$ cat config.mk
export PLATFORM = asap7
export DESIGN_NAME = cpu_boot_loader
export DESIGN_NICKNAME = d
export VERILOG_FILES = /design/src/rtl/cpu_boot_loader.sv
export SDC_FILE = /design/constraint.sdc
export NUM_CORES = 1
export LEC_CHECK = 0
export BUFFER_PORTS_ARGS = -buffer_cell BUFx2_ASAP7_75t_R
export CORE_MARGIN = 2.5
export CORE_UTILIZATION = 59
export CORNER = TC
export CTS_BUF_LIST = BUFx4_ASAP7_75t_R BUFx8_ASAP7_75t_R BUFx16f_ASAP7_75t_R
export CTS_CLUSTER_DIAMETER = 15
export DETAILED_ROUTE_END_ITERATION = 10
export PLACE_DENSITY = 0.92
export SYNTH_ARGS = -nofsm -noshare
export SYNTH_HDL_FRONTEND = slang
export SYNTH_SLANG_ARGS = --single-unit
$ cat constraint.sdc
# times in ps, capacitances in fF
create_clock -name clock -period 820 [get_ports clock]
set_input_delay 123 -clock clock [delete_from_list [all_inputs] [get_ports clock]]
set_output_delay 123 -clock clock [all_outputs]
set_load 5 [all_outputs]
$ cat src/rtl/cpu_boot_loader.sv
// cpu_boot_loader
//
// Boot sequencer for the MIPS CPU. A program arrives as a valid/ready stream
// of instruction words. Each word is written to instruction memory at the next
// sequential word address, starting at 0. After the last word is written, the
// block holds the CPU in reset for RESET_HOLD cycles. It then releases reset
// and raises enable/start together. When the CPU reports halt, the block drops
// enable/start and sets a sticky done flag.
//
// Handshake: a word transfers on a rising clock edge where in_valid and
// in_ready are both high. in_ready is registered and is high only in LOAD.
// in_data is ignored whenever no transfer takes place.
//
// Ports
//   clock, reset       rising-edge clock; asynchronous active-high reset
//   load_req           single-cycle request to load and boot (IDLE/HALTED only)
//   load_count         words to load, sampled with load_req; clamped to 2^ADDR_WIDTH
//   in_valid/in_data   instruction word stream
//   in_ready           loader accepts a word this cycle
//   imem_we/addr/wdata instruction memory write port (single-cycle strobes)
//   cpu_reset          CPU reset, active-high
//   cpu_enable         CPU enable
//   cpu_start          CPU start
//   halt               CPU halt indication (observed in RUN only)
//   busy               high in LOAD and HOLD
//   done               sticky, set on halt, cleared by the next load_req
//   dbg_state          current FSM state encoding
//
// RESET_HOLD must be at least 1.

module cpu_boot_loader #(
    parameter int ADDR_WIDTH = 8,
    parameter int DATA_WIDTH = 32,
    parameter int RESET_HOLD = 4
) (
    input  logic                  clock,
    input  logic                  reset,
    input  logic                  load_req,
    input  logic [ADDR_WIDTH:0]   load_count,
    input  logic                  in_valid,
    input  logic [DATA_WIDTH-1:0] in_data,
    output logic                  in_ready,
    output logic                  imem_we,
    output logic [ADDR_WIDTH-1:0] imem_addr,
    output logic [DATA_WIDTH-1:0] imem_wdata,
    output logic                  cpu_reset,
    output logic                  cpu_enable,
    output logic                  cpu_start,
    input  logic                  halt,
    output logic                  busy,
    output logic                  done,
    output logic [2:0]            dbg_state
);

    typedef enum logic [2:0] {
        S_IDLE   = 3'd0,
        S_LOAD   = 3'd1,
        S_HOLD   = 3'd2,
        S_RUN    = 3'd3,
        S_HALTED = 3'd4
    } state_t;

    localparam int HOLD_W = (RESET_HOLD > 1) ? $clog2(RESET_HOLD) : 1;
    localparam logic [HOLD_W-1:0]   HOLD_LAST = HOLD_W'(RESET_HOLD - 1);
    localparam logic [ADDR_WIDTH:0] CAPACITY  = {1'b1, {ADDR_WIDTH{1'b0}}};
    localparam logic [ADDR_WIDTH:0] CNT_ONE   = {{ADDR_WIDTH{1'b0}}, 1'b1};

    state_t state, state_nx;

    logic [ADDR_WIDTH:0]   word_cnt, word_cnt_nx;   // words accepted so far
    logic [ADDR_WIDTH:0]   word_tgt, word_tgt_nx;   // clamped word count for this load
    logic [HOLD_W-1:0]     hold_cnt, hold_nx;
    logic [ADDR_WIDTH:0]   clamped_count;
    logic [ADDR_WIDTH:0]   word_cnt_inc;
    logic                  handshake;

    logic                  we_nx;
    logic [ADDR_WIDTH-1:0] addr_nx;
    logic [DATA_WIDTH-1:0] wdata_nx;
    logic                  done_nx;
    logic                  ready_nx;
    logic                  busy_nx;
    logic                  creset_nx;
    logic                  run_nx;

    assign clamped_count = (load_count > CAPACITY) ? CAPACITY : load_count;
    assign word_cnt_inc  = word_cnt + CNT_ONE;
    assign handshake     = in_valid && in_ready;
    assign dbg_state     = state;

    // State register
    always_ff @(posedge clock or posedge reset) begin
        if (reset) begin
            state <= S_IDLE;
        end else begin
            state <= state_nx;
        end
    end

    // Next state and next values of all registered outputs and counters
    always_comb begin
        state_nx    = state;
        word_cnt_nx = word_cnt;
        word_tgt_nx = word_tgt;
        hold_nx     = hold_cnt;
        we_nx       = 1'b0;
        addr_nx     = imem_addr;
        wdata_nx    = imem_wdata;
        done_nx     = done;

        case (state)
            S_IDLE, S_HALTED: begin
                if (load_req) begin
                    word_cnt_nx = '0;
                    word_tgt_nx = clamped_count;
                    hold_nx     = '0;
                    done_nx     = 1'b0;
                    // A zero count skips loading and boots the existing image.
                    state_nx    = (clamped_count == '0) ? S_HOLD : S_LOAD;
                end
            end

            S_LOAD: begin
                if (handshake) begin
                    we_nx       = 1'b1;
                    addr_nx     = word_cnt[ADDR_WIDTH-1:0];
                    wdata_nx    = in_data;
                    word_cnt_nx = word_cnt_inc;
                    if (word_cnt_inc == word_tgt) begin
                        state_nx = S_HOLD;
                        hold_nx  = '0;
                    end
                end
            end

            S_HOLD: begin
                // Entered on edge j; RUN is registered on edge j+RESET_HOLD.
                if (hold_cnt == HOLD_LAST) begin
                    state_nx = S_RUN;
                end else begin
                    hold_nx = hold_cnt + 1'b1;
                end
            end

            S_RUN: begin
                if (halt) begin
                    state_nx = S_HALTED;
                    done_nx  = 1'b1;
                end
            end

            default: begin
                state_nx = S_IDLE;
            end
        endcase

        // Level outputs follow the state being entered so they change on the
        // same edge as the state itself.
        ready_nx  = (state_nx == S_LOAD);
        busy_nx   = (state_nx == S_LOAD) || (state_nx == S_HOLD);
        creset_nx = (state_nx == S_IDLE) || (state_nx == S_LOAD) || (state_nx == S_HOLD);
        run_nx    = (state_nx == S_RUN);
    end

    // Registered outputs and counters
    always_ff @(posedge clock or posedge reset) begin
        if (reset) begin
            word_cnt   <= '0;
            word_tgt   <= '0;
            hold_cnt   <= '0;
            in_ready   <= 1'b0;
            imem_we    <= 1'b0;
            imem_addr  <= '0;
            imem_wdata <= '0;
            cpu_reset  <= 1'b1;
            cpu_enable <= 1'b0;
            cpu_start  <= 1'b0;
            busy       <= 1'b0;
            done       <= 1'b0;
        end else begin
            word_cnt   <= word_cnt_nx;
            word_tgt   <= word_tgt_nx;
            hold_cnt   <= hold_nx;
            in_ready   <= ready_nx;
            imem_we    <= we_nx;
            imem_addr  <= addr_nx;
            imem_wdata <= wdata_nx;
            cpu_reset  <= creset_nx;
            cpu_enable <= run_nx;
            cpu_start  <= run_nx;
            busy       <= busy_nx;
            done       <= done_nx;
        end
    end

endmodule

$ cat asap7_excerpts/config.mk
# From asap7/config.mk (excerpt)
# The design's config.mk overrides what is set with ?=.
export DONT_USE_CELLS          = *x1p*_ASAP7* *xp*_ASAP7*
export DONT_USE_CELLS          += SDF* ICG*
export MIN_ROUTING_LAYER       ?= M2
export MIN_CLK_ROUTING_LAYER   ?= M4
export MAX_ROUTING_LAYER       ?= M7
$ cat asap7_excerpts/tech.lef
# From asap7/lef/asap7_tech_1x_201209.lef (excerpt)
LAYER M1
  TYPE ROUTING ;
  DIRECTION VERTICAL ;
  PITCH 0.036 ;
  WIDTH 0.018 ;
END M1
LAYER M2
  TYPE ROUTING ;
  DIRECTION HORIZONTAL ;
  WIDTH 0.018 ;
  PITCH 0.045 0.036 ;
END M2
LAYER M3
  TYPE ROUTING ;
  DIRECTION VERTICAL ;
  PITCH 0.036 ;
  WIDTH 0.018 ;
END M3
LAYER M4
  TYPE ROUTING ;
  DIRECTION HORIZONTAL ;
  PITCH 0.048 ;
  WIDTH 0.024 ;
END M4
LAYER M5
  TYPE ROUTING ;
  DIRECTION VERTICAL ;
  PITCH 0.048 ;
  WIDTH 0.024 ;
END M5
LAYER M6
  TYPE ROUTING ;
  DIRECTION HORIZONTAL ;
  PITCH 0.064 ;
  WIDTH 0.032 ;
END M6
LAYER M7
  TYPE ROUTING ;
  DIRECTION VERTICAL ;
  PITCH 0.064 ;
  WIDTH 0.032 ;
  TYPE ROUTING ;
  DIRECTION VERTICAL ;
END M7
# From asap7/lef/asap7sc7p5t_28_R_1x_220121a.lef (excerpt)
SITE asap7sc7p5t
  CLASS CORE ;
  SIZE 0.054 BY 0.270 ;
END asap7sc7p5t
$ cat asap7_excerpts/setRC.tcl
# From asap7/setRC.tcl (excerpt)
# kohm/um and fF/um, for estimates until the routed wires are extracted.
set_layer_rc -layer M2 -resistance 4.62311E-02 -capacitance 1.84542E-01
set_layer_rc -layer M3 -resistance 3.63251E-02 -capacitance 1.53955E-01
set_layer_rc -layer M4 -resistance 2.03083E-02 -capacitance 1.89434E-01
set_layer_rc -layer M5 -resistance 1.93005E-02 -capacitance 1.71593E-01
set_layer_rc -layer M6 -resistance 1.18619E-02 -capacitance 1.76146E-01
set_layer_rc -layer M7 -resistance 1.25311E-02 -capacitance 1.47030E-01
set_wire_rc -signal -resistance 3.23151E-02 -capacitance 1.73323E-01
set_wire_rc -clock -resistance 5.13971E-02 -capacitance 1.44549E-01
$ cat asap7_excerpts/cells.lib
/* An excerpt, not the whole library; the values are those that the flow read. Cells: for some kinds
   of gate, the type with the most instances after synthesis of the first run. Some cells of the
   worst setup path after synthesis of the first run are included. Some of that path's arcs have
   their delay table, in full. Of an arc's conditions, only those that set its delay on the path are
   kept. The other tables are samples, cut to their first index points. All files have the units and
   conditions of the first. Other cells, attributes and tables are omitted. */
/* asap7/lib/NLDM/asap7sc7p5t_INVBUF_RVT_TT_nldm_220122.lib.gz */
library (asap7sc7p5t_INVBUF_RVT_TT_nldm_211120) {
  delay_model : table_lookup;
  capacitive_load_unit (1,ff);
  leakage_power_unit : "1pW";
  time_unit : "1ps";
  voltage_unit : "1V";
  nom_temperature : 25;
  nom_voltage : 0.7;
  operating_conditions (PVT_0P7V_25C) {
    process : 1;
    temperature : 25;
    voltage : 0.7;
  }
  cell (INVx1_ASAP7_75t_R) {
    area : 0.04374;
    leakage_power () {
      value : 51.1588;
    }
    pin (Y) {
      direction : output;
      function : "!A";
    }
    pin (A) {
      direction : input;
      capacitance : 0.619928;
    }
  }
}
/* asap7/lib/NLDM/asap7sc7p5t_OA_RVT_TT_nldm_211120.lib.gz */
library (asap7sc7p5t_OA_RVT_TT_nldm_211120) {
  cell (OA21x2_ASAP7_75t_R) {
    area : 0.10206;
    leakage_power () {
      value : 177.822;
    }
    pin (Y) {
      direction : output;
      function : "(A1 * B) + (A2 * B)";
    }
    pin (A1) {
      direction : input;
      capacitance : 0.554684;
    }
    pin (A2) {
      direction : input;
      capacitance : 0.584891;
    }
    pin (B) {
      direction : input;
      capacitance : 0.572654;
    }
  }
}
/* asap7/lib/NLDM/asap7sc7p5t_SEQ_RVT_TT_nldm_220123.lib */
library (asap7sc7p5t_SEQ_RVT_TT_nldm_220123) {
  power_lut_template (passive_power_template_7x1) {
    variable_1 : input_transition_time;
  }
  cell (DFFASRHQNx1_ASAP7_75t_R) {
    area : 0.37908;
    leakage_power () {
      value : 288.555;
    }
    pin (QN) {
      direction : output;
      function : "IQN";
    }
    pin (CLK) {
      direction : input;
      capacitance : 0.462899;
      internal_power () {
        when : "(!D * !RESETN * !SETN * !QN)";
        rise_power (passive_power_template_7x1) {
          index_1 ("5, 10");
          values ( \
            "0.267014, 0.264108" \
          );
        }
      }
    }
    pin (D) {
      direction : input;
      capacitance : 0.561679;
    }
    pin (RESETN) {
      direction : input;
      capacitance : 0.73979;
    }
    pin (SETN) {
      direction : input;
      capacitance : 1.07945;
    }
    ff (IQN,IQNN) {
      clear : "!SETN";
      clocked_on : "CLK";
      next_state : "!D";
      preset : "!RESETN";
    }
  }
}
/* asap7/lib/NLDM/asap7sc7p5t_SIMPLE_RVT_TT_nldm_211120.lib.gz */
library (asap7sc7p5t_SIMPLE_RVT_TT_nldm_211120) {
  lu_table_template (delay_template_7x7_x1) {
    variable_1 : input_net_transition;
    variable_2 : total_output_net_capacitance;
  }
  cell (AND5x2_ASAP7_75t_R) {
    area : 0.2916;
    pin (Y) {
      direction : output;
      function : "(A * B * C * D * E)";
      timing () {
        related_pin : "B";
        timing_sense : positive_unate;
        timing_type : combinational;
        cell_rise (delay_template_7x7_x1) {
          index_1 ("5, 10, 20, 40, 80, 160, 320");
          index_2 ("5.76, 11.52, 23.04, 46.08, 92.16, 184.32, 368.64");
          values ( \
            "44.8487, 57.9728, 81.7284, 127.631, 218.851, 401.14, 765.526", \
            "46.1304, 59.2539, 83.0092, 128.897, 220.129, 402.424, 766.809", \
            "48.5044, 61.6299, 85.394, 131.3, 222.523, 404.814, 769.2", \
            "53.0613, 66.2422, 90.0157, 135.926, 227.146, 409.444, 773.83", \
            "60.2541, 73.6135, 97.5918, 143.559, 234.815, 417.106, 781.489", \
            "69.7477, 83.212, 107.439, 153.951, 245.166, 427.416, 791.798", \
            "81.9008, 95.5901, 119.636, 165.988, 257.874, 440.492, 804.904" \
          );
        }
      }
    }
    pin (A) {
      direction : input;
      capacitance : 0.997415;
    }
    pin (B) {
      direction : input;
      capacitance : 0.948971;
    }
    pin (C) {
      direction : input;
      capacitance : 0.977818;
    }
    pin (D) {
      direction : input;
      capacitance : 0.947618;
    }
    pin (E) {
      direction : input;
      capacitance : 0.934934;
    }
  }
  cell (XNOR2x1_ASAP7_75t_R) {
    area : 0.17496;
    pin (Y) {
      direction : output;
      function : "(A * B) + (!A * !B)";
      timing () {
        related_pin : "A";
        timing_sense : negative_unate;
        timing_type : combinational;
        when : "!B";
        cell_rise (delay_template_7x7_x1) {
          index_1 ("5, 10, 20, 40, 80, 160, 320");
          index_2 ("0.72, 1.44, 2.88, 5.76, 11.52, 23.04, 46.08");
          values ( \
            "10.0009, 12.9809, 18.6504, 29.8865, 52.1916, 96.7083, 185.617", \
            "11.5629, 14.4858, 20.2449, 31.4337, 53.7817, 98.2723, 187.177", \
            "14.6354, 17.8738, 23.5471, 34.9191, 57.1598, 101.749, 190.777", \
            "19.1882, 23.2889, 30.1788, 41.5299, 63.6486, 108.013, 196.938", \
            "25.3509, 30.7346, 39.7912, 54.3285, 77.2247, 121.759, 210.187", \
            "33.7757, 40.7585, 52.8912, 71.9808, 102.4, 149.356, 238.345", \
            "46.1366, 55.1965, 70.8692, 96.2659, 136.176, 198.01, 293.687" \
          );
        }
      }
    }
    pin (A) {
      direction : input;
      capacitance : 1.51956;
    }
    pin (B) {
      direction : input;
      capacitance : 1.51635;
    }
  }
}
# ---- Word-level counts from Yosys, hierarchy flattened
# Index checks and enable logic that the tools add are counted.
dict set report totals {
  output_inout_bits 50
  elab_cells 66
  register_bits 69
  rom_bits 0
  latch_bits 0
  mem_count 0
  ramBits 0
  in_bits 46
}
dict set report op_classes {
  div 0
  bitwise_logic 0
  reduce_logical 16
  n_shift 0
  addsub 2
  magnitude_cmp 1
  mul 0
  eq_ne 14
  n_mux 21
}
# cell n
set op_table {}
lappend op_table {{2-to-1 mux 9 bit} 3}
lappend op_table {{one-hot mux 9 bit (2 select lines)} 1}
lappend op_table {{2-to-1 mux 3 bit} 5}
lappend op_table {{equality test 3 x 2 -> 1 bit (second input constant)} 4}
lappend op_table {{one-hot mux 3 bit (4 select lines)} 1}
lappend op_table {{2-to-1 mux 2 bit} 5}
lappend op_table {{inequality test 2 bit (second input constant)} 5}
lappend op_table {{adder 9 x 1 -> 9 bit (second input constant)} 1}
lappend op_table {{equality test 9 bit} 1}
lappend op_table {{greater-than comparator 9 bit (second input constant)} 1}
lappend op_table {{logical NOT 9 bit} 1}
lappend op_table {{equality test 3 x 1 -> 1 bit (second input constant)} 2}
lappend op_table {{logical NOT 3 bit} 2}
lappend op_table {{one-hot mux 2 bit (3 select lines)} 1}
lappend op_table {{AND reduction 3 bit} 2}
lappend op_table {{AND reduction 5 bit} 1}
lappend op_table {{2-to-1 mux 1 bit} 4}
lappend op_table {{AND reduction 2 bit} 2}
lappend op_table {{nonzero test 2 bit} 2}
lappend op_table {{equality test 3 bit (second input constant)} 1}
lappend op_table {{logical OR 1 bit} 3}
lappend op_table {{nonzero test 3 bit} 1}
lappend op_table {{adder 2 x 1 -> 2 bit (second input constant)} 1}
lappend op_table {{equality test 2 bit (second input constant)} 1}
lappend op_table {{other kinds (3)} 3}

# ---- Longest topological paths before layout
# Gate-level depths: netlist of the first run.
dict set report depth {
  word_depth 9
  depth_mapped 8
  depth_no_buf 7
}

# ---- Least setup slack after synthesis of the first run
# Ideal clock, no wire load.
dict set report synth_path {
  kind {register to register}
  startpoint {register word_cnt[3]}
  endpoint {register state[1], in the netlist dbg_state[1]}
  arrival_ps 309.7
  stages_incl_launch_ff 7
  required_ps 799.5
  slack_ps 489.8
  path_buffers 0
  synth_period_minus_slack_ps 330.2
  setup_ps 20.5
  path_cell_list {DFFASRHQNx1 > OR5x2 > OR3x2 > OR2x2 > XNOR2x1 > AND5x2 > AO221x2}
}
dict set report synth_via {
  elab_chain_len 5
}
# element line_no
set synth_rtl {}
lappend synth_rtl {{start, declared} 70} ;# logic [ADDR_WIDTH:0] word_cnt, word_cnt_nx;
lappend synth_rtl {{start signal, assigned} 181} ;# word_cnt <= word_cnt_nx;
lappend synth_rtl {{adder 9 x 1 -> 9 bit} 87} ;# assign word_cnt_inc = word_cnt + CNT_ONE;
lappend synth_rtl {{equality test 9 bit} 129} ;# if (word_cnt_inc == word_tgt) begin
lappend synth_rtl {{2-to-1 mux 3 bit} 129}
lappend synth_rtl {{2-to-1 mux 3 bit} 124} ;# if (handshake) begin
lappend synth_rtl {{one-hot mux 3 bit (4 select lines)} 111} ;# case (state)
lappend synth_rtl {{named net state_nx[1]} 68} ;# state_t state, state_nx;
lappend synth_rtl {{end signal, assigned} 96} ;# state <= state_nx;
lappend synth_rtl {{end, declared} 68}
# The timed path passes the listed nets, and every way through them passes these cells.
# A chain may end at the register's enable or synchronous reset.

# ---- Final worst setup path of the first run
dict set report layout_path {
  startpoint {register state[1], in the netlist dbg_state[1]}
  endpoint {register word_cnt[6]}
}
dict set report layout_via {
  elab_chain_len 4
  word_cells_on_any_way 9
  classes_between {eq/ne: 4; mux: 1; reduce/logical: 4}
}
# element line_no
set layout_rtl {}
lappend layout_rtl {{equality test 3 bit / logical NOT 3 bit (equally long branches)} 111}
lappend layout_rtl {{OR reduction 2 bit} 111}
lappend layout_rtl {{inequality test 2 bit (no source line) / nonzero test 2 bit (equally long branches)} --}
lappend layout_rtl {{AND reduction 3 bit (no source line)} --}
# Several ways; a longest one is shown, not always the timed one.

# ---- The excerpt's cells in the synthesized netlist of the first run
# cell_type n area_um2
set synth_cell_usage {}
lappend synth_cell_usage {DFFASRHQNx1 69 26.157}
lappend synth_cell_usage {INVx1 69 3.018}
lappend synth_cell_usage {OA21x2 46 4.695}
lappend synth_cell_usage {AND5x2 1 0.292}
lappend synth_cell_usage {XNOR2x1 1 0.175}
lappend synth_cell_usage {{types not in the excerpt (28)} 157 15.382}
lappend synth_cell_usage {{all cells} 343 49.718}

# ---- Slew, load and delay along the worst setup path after synthesis of the first run
# Ideal clock, no wire load.
dict set report synth_launch {
  kind {register to register}
  launch_clk_at_ps 0.0
}
# cell_type pins edges in_slew_ps fanout load_cap_fF arc_delay_ps out_arrival_ps
set synth_arcs {}
lappend synth_arcs {DFFASRHQNx1 CLK->QN rise->fall 0.0 6 4.57 73.4 73.4}
lappend synth_arcs {OR5x2 D->Y fall->fall 48.9 5 2.84 68.1 141.4}
lappend synth_arcs {OR3x2 C->Y fall->fall 25.6 5 3.57 45.0 186.5}
lappend synth_arcs {OR2x2 B->Y fall->fall 22.3 2 2.09 29.6 216.0}
lappend synth_arcs {XNOR2x1 A->Y fall->rise 14.3 1 0.95 13.8 229.9}
lappend synth_arcs {AND5x2 B->Y rise->rise 17.4 5 4.60 45.2 275.1}
lappend synth_arcs {AO221x2 A2->Y rise->rise 30.1 1 0.56 34.6 309.7}
dict set report synth_capture {
  arrival_ps 309.7
  required_ps 799.5
  slack_ps 489.8
}

==> results of run 1 <==
cells in the final DEF, fill, tap and decap left out, drive strengths merged:
master	n
OR3	10
OA211	2
OAI22	1
BUF	107
NAND2	10
OR5	1
DFFASRHQN	69
XOR2	1
XNOR2	13
OR2	37
AND4	3
AOI21	5
AND2	6
AOI211	1
TIEHI	69
AND5	2
AO221	1
AND3	13
OAI21	7
OA22	1
OR4	2
NOR2	2
AO21	20
AO32	2
INV	77
OA21	46
final timing paths:
path / cells after the start / slack, ps / end / from
setup / recovery: 7 / 377 / word_cnt[6] / dbg_state[1]
hold / removal: 1 / 57 / imem_addr[6] / imem_addr[6]
setup reg to reg: 7 / 377 / word_cnt[6] / dbg_state[1]
hold reg to reg: 1 / 57 / imem_addr[6] / imem_addr[6]
max in group asynchronous: 3 / 613 / word_cnt[3] / reset
min in group asynchronous: 2 / 87 / imem_wdata[18] / reset
sequential cells by signal (all words and copies together) (netlist names):
name / cells
busy: 1
cpu_start: 1
cpu_reset: 1
dbg_state: 3
word_tgt: 9
imem_addr: 8
imem_we: 1
imem_wdata: 32
word_cnt: 9
done: 1
in_ready: 1
hold_cnt: 2
through the flow:
stage	util	power (µW)	std cells	area (µm²)
6_report	0.762	500	574	62.0
5_1_grt	0.762	518	574	62.0
4_1_cts	0.762	503	574	62.0
3_5_place_dp	0.743	441	558	60.4
3_3_place_gp	0.743	436	558	60.4
2_1_floorplan	-	387	411	52.7
cell families after synthesis:
group | synth area share
other | 0.000880
DFF | 0.526
and+or+nand+nor | 0.159
xor gates and xnor gates | 0.0455
AOI/OAI and AO/OA | 0.180
buffers and inverters | 0.0889
cells in the mapped netlist, types with 3 or more instances:
library cell  instances
XNOR2x2              12
NAND2x1              10
OA21x2               46
OAI21x1               7
INVx1                69
DFFASRHQNx1          69
AO21x1               20
BUFx3                 3
OR3x1                 9
AND3x1               13
AOI21x1               5
BUFx2                12
OR2x2                37
AND2x2                6
report_power, final:
group          internal (µW)  leakage, µW  switching (µW)  total, µW
Clock                   26.7      0.00180            36.2       62.9
Combinational            112       0.0289             144        256
Sequential               156       0.0121            25.8        182
Total                    294       0.0428             206        500
routing by layer:
layer	up-vias	wire length, µm
M1	1332	-
M7	-	0
M5	0	45
M6	0	0
M4	48	142
M3	240	523
M2	1838	392
area by class of cell:
cell class	instances	area [µm²]
Clock buffer	10	1.09
Timing Repair Buffer	97	7.10
Tap cell	66	1.92
Fill cell	406	19.3
Inverter	71	3.15
Sequential cell	69	26.2
Multi-Input combinational cell	186	19.1
Tie cell	69	3.02
Clock inverter	6	0.452
worst register-to-register path, stage by stage, from the launching register on:
cell         delay [ps]
DFFASRHQNx1          76
INVx2                20
OR3x1                45
OR3x1                34
BUFx3                47
INVx2               111
AND2x2               69
AO32x1               26
==> results by group, run 1 <==
STA
  – Min cycle time layout: 443 ps
  – Total negative slack: 0 ps
  – Clk_skew: 3.82 ps
  – Least-Margin Pin Slew: 210 ps
  – Relative slew slack: 0.345
  – Max-slew violations: 0
  – WHS: 56.9 ps
  – Final worst slack: 377 ps
  – FMAX: 2260 MHz
  – Setup violators final: 0
  – Hold Vio Cnt, Final: 0
  – RSZ-0062 raised after global routing: no
  – Crit share post-route: 0.541

Clocking
  – Later-pin clock latency in the skew report: 62 ps
  – Max clock buf depth: 2
  – Clock root buffer: BUFx4
  – CTS buffer count: 9
  – CTS Hold Bufs: 0
  – Clock transition at path regs: 22 ps
  – Setup repair bufs after CTS: 0
  – CTS tree: done
  – Resized cells post-CTS: 0
  – Max H-tree Level: 3
  – Clock Sinks: 69

Cells and area
  – Area grow syn2layout: 24.7%
  – Nets: 549
  – Number of diodes: 0
  – Ratio of cells with drive above 1 in the final layout: 0.445

Routing
  – Drt drc: 0
  – Via density: 6.02
  – Routed WL per cell: 1.92 µm
  – Pre-Repair DR Iteration Count: 4
  – DR vias: 3,458
  – 1st-iter DRT viols: 124
  – Antenna Violating Nets Remaining: 0
  – Routed wire length: 1100 µm

Global route
  – Grt peak-use layer: M2
  – M3 GRT Util: 0.132
  – Remaining Overflow, GRT: 0
  – First-pass GRT wire length: 1720 µm
  – Vias in the first global route: 3,316
  – GRT M2 Usage: 0.142
  – Grt M4 use: 0.0330
  – Largest net degree at the start of global routing: 55
  – Gr usage total: 0.0669

Logic synthesis
  – Post-synthesis sequential area ratio: 0.526
  – Synthesized area: 49.7 µm²
  – Synth top area share: 0.526
  – Seq cells post-synth: 69
  – Main flop type after synthesis: DFFASRHQNx1
  – Yosys cell types: 33
  – Syn avg cell area: 0.145 µm²
  – Synth warn: 1
  – Area contributors post-synth: DFFASRHQNx1, OA21x2, OR2x2, INVx1, XNOR2x2
  – Leading area contributor after synthesis: DFFASRHQNx1
  – Post-Synthesis Cells: 343
  – Async SR Flop Fraction: 1.00

Floorplan
  – Area of the core: 81.3 µm²
  – Chip width: 14.2 µm
  – IO Count: 96
  – DIE HEIGHT: 14.2 µm
  – Die area: 201 µm²
  – Row cnt: 33
  – Initial Utilization: 0.611

Pwr
  – PD cells: 8060 nW/µm²
  – VDD IR max: 2520 µV
  – P_leak: 0.0428 µW

Worst setup path
  – Crit Path Max Fanout: 54
  – Crit-path leading delay family: buffers and inverters
  – CP Launch Type: flop
  – Critical path class: reg2reg
  – Worst Path Buf+Inv: 3
  – Arrival @ worst endpoint: 489 ps
  – Max incr delay on CP: 106 ps
  – Worst path cell trace: INVx2 -> OR3x1 -> OR3x1 -> BUFx3 -> INVx2 -> AND2x2 -> AO32x1
  – Critical path capture point type: flop
  – CP max-delay cell: INVx2
  – CP required: 865 ps

Place
  – Place WS: 377 ps
  – Post-detail-place hpwl: 875 µm
  – Gp weighted congestion: 0.531
  – I/O Buffers: 95

Job
  – Max Cap Viol: 0

Hold path
  – Hold WC Path Type: reg2reg

Status
  – Outcome: complete, no violations
Note: power is estimated with default switching activity, not from simulation.
==> run 2, diff against run 1 <==
--- a/config.mk
+++ b/config.mk
@@ -7,12 +7,12 @@
 export LEC_CHECK = 0
 export BUFFER_PORTS_ARGS = -buffer_cell BUFx2_ASAP7_75t_R
 export CORE_MARGIN = 2.5
-export CORE_UTILIZATION = 59
+export CORE_UTILIZATION = 49
 export CORNER = TC
 export CTS_BUF_LIST = BUFx4_ASAP7_75t_R BUFx8_ASAP7_75t_R BUFx16f_ASAP7_75t_R
 export CTS_CLUSTER_DIAMETER = 15
 export DETAILED_ROUTE_END_ITERATION = 10
-export PLACE_DENSITY = 0.92
+export PLACE_DENSITY = 0.83
 export SYNTH_ARGS = -nofsm -noshare
 export SYNTH_HDL_FRONTEND = slang
 export SYNTH_SLANG_ARGS = --single-unit
==> constraint.sdc (replaced) <==
# times in ps, capacitances in fF
create_clock -name clock -period 365 [get_ports clock]
set_input_delay 54.75 -clock clock [delete_from_list [all_inputs] [get_ports clock]]
set_output_delay 54.75 -clock clock [all_outputs]
set_load 5 [all_outputs]
==> run 2 against run 1 <==
Power is 130% higher; utilization is 11 points lower; count of clock-buffer cells in the layout is 1 higher; first-iteration DRC count is 11% higher; sequential share of layout area is 0.71 points lower; design area is 1.7% higher; critical path type unchanged.
==> results by group, run 2 (synthesis gave the netlist of run 1 again) <==
Status
  – Outcome: complete, no violations

Pwr
  – VDD IR max: 6570 µV (+160%)
  – Combinational Power Share: 0.518 (+0.007)
  – PD cells: 18,100 nW/µm² (+120%)
  – Clock power frac: 0.132 (+0.006)
  – Seq pwr share: 0.349 (-0.014)
  – P_int: 678 µW (+130%)
  – P_leak: 0.0442 µW (+3.3%)
  – Sw Ratio: 0.406 (-0.00580)
  – P_sw: 463 µW (+120%)

Hold path
  – Hold WC Path Type: in2reg

Routing
  – DR vias: 3,551 (+2.7%)
  – 1st-iter DRT viols: 138 (+11%)
  – Antenna Violating Nets Remaining: 0 (unchanged)
  – Drt drc: 0 (unchanged)
  – Via density: 6.04 (+0.24%)
  – Routed WL per cell: 1.85 µm (-3.6%)
  – Pre-Repair DR Iteration Count: 3 (-1)
  – Routed wire length: 1090 µm (-1.3%)

Cells and area
  – Number of diodes: 0 (unchanged)
  – Ratio of cells with drive above 1 in the final layout: 0.453 (+0.00861)
  – Nets: 557 (+1.5%)
  – Commonest cells after routing, fill and taps aside: BUFx2, DFFASRHQNx1, TIEHIx1, INVx1, OA21x2
  – Largest Register: imem_wdata
  – Commonest non-fill, non-tap cell in the layout: BUFx2
  – Max reg flops: 32 (unchanged)
  – Area grow syn2layout: 26.8%
  – Fill cell count: 527 (+30%)
  – Largest registers: imem_wdata: 32 flops, word_cnt: 9 flops, word_tgt: 9 flops

Global route
  – Remaining Overflow, GRT: 0 (unchanged)
  – Vias in the first global route: 3,250 (-2.0%)
  – First-pass GRT wire length: 1680 µm (-2.1%)
  – Largest net degree at the start of global routing: 42 (-24%)
  – Gr usage total: 0.0572 (-0.00975)

STA
  – Setup violators final: 0 (unchanged)
  – Min cycle time layout: 355 ps (-88.6 ps)
  – Crit share post-route: 0.972 (+0.431)
  – Max-slew violations: 0 (unchanged)
  – Total negative slack: 0 ps (unchanged)
  – Final worst slack: 10.2 ps (-366 ps)
  – Hold Vio Cnt, Final: 0 (unchanged)
  – Relative slew slack: 0.550 (+0.205)
  – RSZ-0062 raised after global routing: no
  – Least-Margin Pin Slew: 144 ps (-65.7 ps)
  – Clk_skew: 4.10 ps (+0.281 ps)
  – FMAX: 2820 MHz (+25%)

Worst setup path
  – Worst Path Buf+Inv: 0 (-3)
  – Crit-path leading delay family: simple AND/OR/NAND/NOR gates
  – Arrival @ worst endpoint: 400 ps (-89 ps)
  – Worst path cell trace: OR5x2 -> OR3x2 -> OR2x2 -> XNOR2x1 -> AND5x2 -> AO221x2
  – Critical path class: reg2reg
  – CP required: 410 ps (-455 ps)
  – Crit Path Max Fanout: 8 (-85%)
  – Max incr delay on CP: 88 ps (-17 ps)
  – CP Launch Type: flop
  – CP max-delay cell: DFFASRHQNx1
  – Critical path capture point type: flop

Clocking
  – CTS tree: done
  – Resized cells post-CTS: 0 (unchanged)
  – Max H-tree Level: 3 (unchanged)
  – CTS buffer count: 9 (unchanged)
  – CTS Hold Bufs: 0 (unchanged)
  – Later-pin clock latency in the skew report: 62 ps (about the same)
  – Clock transition at path regs: 23 ps (about the same)
  – Setup repair bufs after CTS: 0 (unchanged)
  – Clock root buffer: BUFx4
  – Clock Sinks: 69 (unchanged)
  – Max clock buf depth: 2 (unchanged)

Place
  – I/O Buffers: 95 (unchanged)
  – Gp weighted congestion: 0.538 (+1.5%)
  – Place WS: 15.5 ps (-362 ps)
  – Post-detail-place hpwl: 860 µm (-1.7%)

Floorplan
  – Chip width: 15.1 µm (+6.3%)
  – Die area: 227 µm² (+13%)
  – Area of the core: 97.1 µm² (+19%)
  – IO Count: 96 (unchanged)
  – Row cnt: 36 (+9.1%)
  – DIE HEIGHT: 15.1 µm (+6.3%)
  – Initial Utilization: 0.512 (-0.0994)

Job
  – Max Cap Viol: 0 (unchanged)
==> run 2: cell count changes in the layout (fill, tap and decap cells not counted), sizes merged <==
cell / delta
BUF: +9
INV: -1
==> run 2: per-stage QoR <==
step           area, µm²  hold WS, ps  std cells  utilization  total power, µW
2_1_floorplan       52.7         56.0        411            -              868
3_3_place_gp        61.4         58.2        572        0.632              994
3_5_place_dp        61.4         58.8        572        0.632             1000
4_1_cts             63.1         15.3        588        0.649             1150
5_1_grt             63.1         13.5        588        0.649             1180
6_report            63.1         16.7        588        0.649             1140
==> run 2: worst paths after layout <==
path                               startpoint        endpoint  slack, ps  cells after the start
min in group asynchronous               reset  imem_wdata[15]         21                      2
worst max-delay path              word_cnt[1]    dbg_state[1]         10                      6
max in group asynchronous               reset    imem_addr[2]        244                      3
worst min-delay path            load_count[8]     word_tgt[8]         17                      2
worst max register to register    word_cnt[1]    dbg_state[1]         10                      6
worst min register to register   imem_addr[2]    imem_addr[2]         57                      1
==> run 2: routing by layer <==
metal  GRT usage  wire length, µm
M2         0.127              425
M3         0.100              466
M4        0.0307              139
M5        0.0248               57
M6             0                0
M7             0                0
==> run 2: layout make-up <==
class	count	area, µm²	share of cell area
Tie cell	69	3.02	0.0479
Clock inverter	5	0.408	0.00647
Clock buffer	11	1.27	0.0201
Tap cell	72	2.10	0.0333
Inverter	71	3.15	0.0499
Multi-Input combinational cell	186	19.1	0.303
Timing Repair Buffer	105	7.86	0.125
Sequential cell	69	26.2	0.415
==> run 2: power groups by stage <==
stage          logic (µW)  clock network [µW]  registers [µW]
2_1_floorplan         470                   0             399
3_3_place_gp          590                   0             404
3_5_place_dp          595                   0             406
4_1_cts               598                 152             399
5_1_grt               619                 160             404
6_report              591                 151             398
==> run 3, diff against run 2 <==
--- a/config.mk
+++ b/config.mk
@@ -12,6 +12,7 @@
 export CTS_BUF_LIST = BUFx4_ASAP7_75t_R BUFx8_ASAP7_75t_R BUFx16f_ASAP7_75t_R
 export CTS_CLUSTER_DIAMETER = 15
 export DETAILED_ROUTE_END_ITERATION = 10
+export MAX_ROUTING_LAYER = M5
 export PLACE_DENSITY = 0.83
 export SYNTH_ARGS = -nofsm -noshare
 export SYNTH_HDL_FRONTEND = slang
==> run 3 against run 2 <==
Global-route usage up 1.8 points; utilization down 0.29 points; non-clock buffer count unchanged; die area unchanged; clock skew down 0.29 ps; via count down 1.5%; register-to-register slack about the same; routed wire length up 0.28%; critical path depth unchanged; hold slack better by 0.55 ps; design area down 0.44%.
==> results by group, run 3 (synthesis gave the netlist of run 1 again) <==
STA
  – Setup violators final: 0 (unchanged)
  – Least-Margin Pin Slew: 150 ps (+5.69 ps)
  – Hold Vio Cnt, Final: 0 (unchanged)
  – Clk_skew: 3.81 ps (-0.287 ps)
  – Min cycle time layout: 355 ps (-0.0287 ps)
  – Relative slew slack: 0.533 (-0.0178)
  – Crit share post-route: 0.972 (about the same)
  – FMAX: 2820 MHz (about the same)
  – Total negative slack: 0 ps (unchanged)
  – RSZ-0062 raised after global routing: no
  – Max-slew violations: 0 (unchanged)

Place
  – Gp weighted congestion: 0.569 (+5.7%)
  – Post-detail-place hpwl: 874 µm (+1.7%)
  – Placed cell area: 61.4 µm² (unchanged)
  – I/O Buffers: 95 (unchanged)

Pwr
  – PD cells: 17,900 nW/µm² (-0.95%)
  – P_leak: 0.0438 µW (-0.91%)
  – Tot Pwr: 1130 µW (-1.4%)
  – VDD IR max: 6220 µV (-5.4%)

Worst setup path
  – CP max-delay cell: DFFASRHQNx1
  – Reg2reg end: dbg_state[1]
  – Reg2reg path depth: 6 (unchanged)
  – CP Launch Type: flop
  – Crit Path Max Fanout: 8 (unchanged)
  – Worst setup endpoint: dbg_state[1]
  – Worst Path Buf+Inv: 0 (unchanged)
  – Arrival @ worst endpoint: 399 ps (about the same)
  – RR Startpoint: word_cnt[1]
  – Critical path depth in cells: 6 (unchanged)
  – CP startpoint: word_cnt[1]
  – R2r setup slk: 10 ps (about the same)
  – Critical path capture point type: flop
  – Worst path cell trace: OR5x2 -> OR3x2 -> OR2x2 -> XNOR2x1 -> AND5x2 -> AO221x2
  – Crit-path leading delay family: simple AND/OR/NAND/NOR gates
  – Max incr delay on CP: 88 ps (about the same)
  – Critical path class: reg2reg
  – CP required: 410 ps (about the same)

Job
  – Max Cap Viol: 0 (unchanged)

Hold path
  – Hold WC Path Type: in2reg
  – Number of cells on the worst hold path: 2 (unchanged)

Floorplan
  – Initial Utilization: 0.512 (unchanged)
  – Die area: 227 µm² (unchanged)
  – Area of the core: 97.1 µm² (unchanged)
  – Row cnt: 36 (unchanged)
  – IO Count: 96 (unchanged)
  – Chip width: 15.1 µm (unchanged)
  – DIE HEIGHT: 15.1 µm (unchanged)

Routing
  – DRT M2 WL: 421 µm (-0.94%)
  – Routed WL per cell: 1.86 µm (+0.45%)
  – Pre-Repair DR Iteration Count: 3 (unchanged)
  – Routed wire length: 1090 µm (+0.28%)
  – DR vias: 3,498 (-1.5%)
  – 1st-iter DRT viols: 70 (-49%)
  – Drt drc: 0 (unchanged)
  – Antenna Violating Nets Remaining: 0 (unchanged)
  – M4 wire len: 139 µm (unchanged)
  – Top layer reached by signal wires: M5
  – M3 WL post-DR: 479 µm (+2.8%)
  – Via density: 5.96 (-1.3%)

Clocking
  – Clock Sinks: 69 (unchanged)
  – Max H-tree Level: 3 (unchanged)
  – CTS buffer count: 9 (unchanged)
  – CTS tree: done
  – CTS Hold Bufs: 0 (unchanged)
  – Clock root buffer: BUFx4
  – Resized cells post-CTS: 0 (unchanged)
  – Clock transition at path regs: 23 ps (about the same)
  – Setup repair bufs after CTS: 0 (unchanged)
  – Max clock buf depth: 2 (unchanged)
  – Later-pin clock latency in the skew report: 62 ps (about the same)

Cells and area
  – Nets: 557 (unchanged)
  – Max reg flops: 32 (unchanged)
  – Number of diodes: 0 (unchanged)
  – Final instance area: 62.8 µm² (-0.44%)
  – Commonest cells after routing, fill and taps aside: BUFx2, DFFASRHQNx1, TIEHIx1, INVx1, OA21x2
  – Largest Register: imem_wdata
  – Post-layout util: 0.647 (-0.00285)
  – Ratio of cells with drive above 1 in the final layout: 0.452 (-0.00106)
  – Commonest non-fill, non-tap cell in the layout: BUFx2
  – Area grow syn2layout: 26.3%
  – Largest registers: imem_wdata: 32 flops, word_cnt: 9 flops, word_tgt: 9 flops

Global route
  – Vias in the first global route: 3,245 (-0.15%)
  – Remaining Overflow, GRT: 0 (unchanged)
  – Largest net degree at the start of global routing: 42 (unchanged)
  – First-pass GRT wire length: 1700 µm (+1.5%)
  – Gr usage total: 0.0750 (+0.0178)

Status
  – Outcome: complete, no violations
==> run 3: worst min path at each step <==
stage	start	end	slack [ps]
2_1_floorplan	imem_addr[1]	imem_addr[1]	56
5_1_grt	load_count[8]	word_tgt[8]	15
6_report	load_count[8]	word_tgt[8]	17
4_1_cts	load_count[8]	word_tgt[8]	16
3_5_place_dp	imem_addr[2]	imem_addr[2]	59
3_3_place_gp	imem_addr[1]	imem_addr[1]	58
==> run 3: through the flow <==
step                      instances  setup slack [ps]  hold slack (ps)
after floorplan                 411              34.8             56.0
final                           587              10.2             17.2
after global routing            587             0.742             14.9
after CTS                       587              11.7             15.7
after global placement          572              20.9             58.2
after detailed placement        572              15.9             58.6
==> run 3: power breakdown <==
group | internal (µW) | switching, µW | total, µW
Sequential | 350 | 48.6 | 399
Combinational | 259 | 333 | 593
Clock | 51.5 | 82.2 | 134
==> run 3: layout make-up <==
class                      instances  area, µm²
clock buffer                       9      0.919
multi-input combinational        186       19.1
tap                               72       2.10
fill                             520       34.3
clock inverter                     6      0.481
inverter                          71       3.15
tie                               69       3.02
timing repair buffer             105       7.86
sequential                        69       26.2
==> run 3: layer usage <==
metal,up-vias,global-route usage
M1,1347,-
M2,1887,0.126
M3,213,0.105
M4,51,0.0312
M5,0,0.0218
M6,0,-
M7,-,-
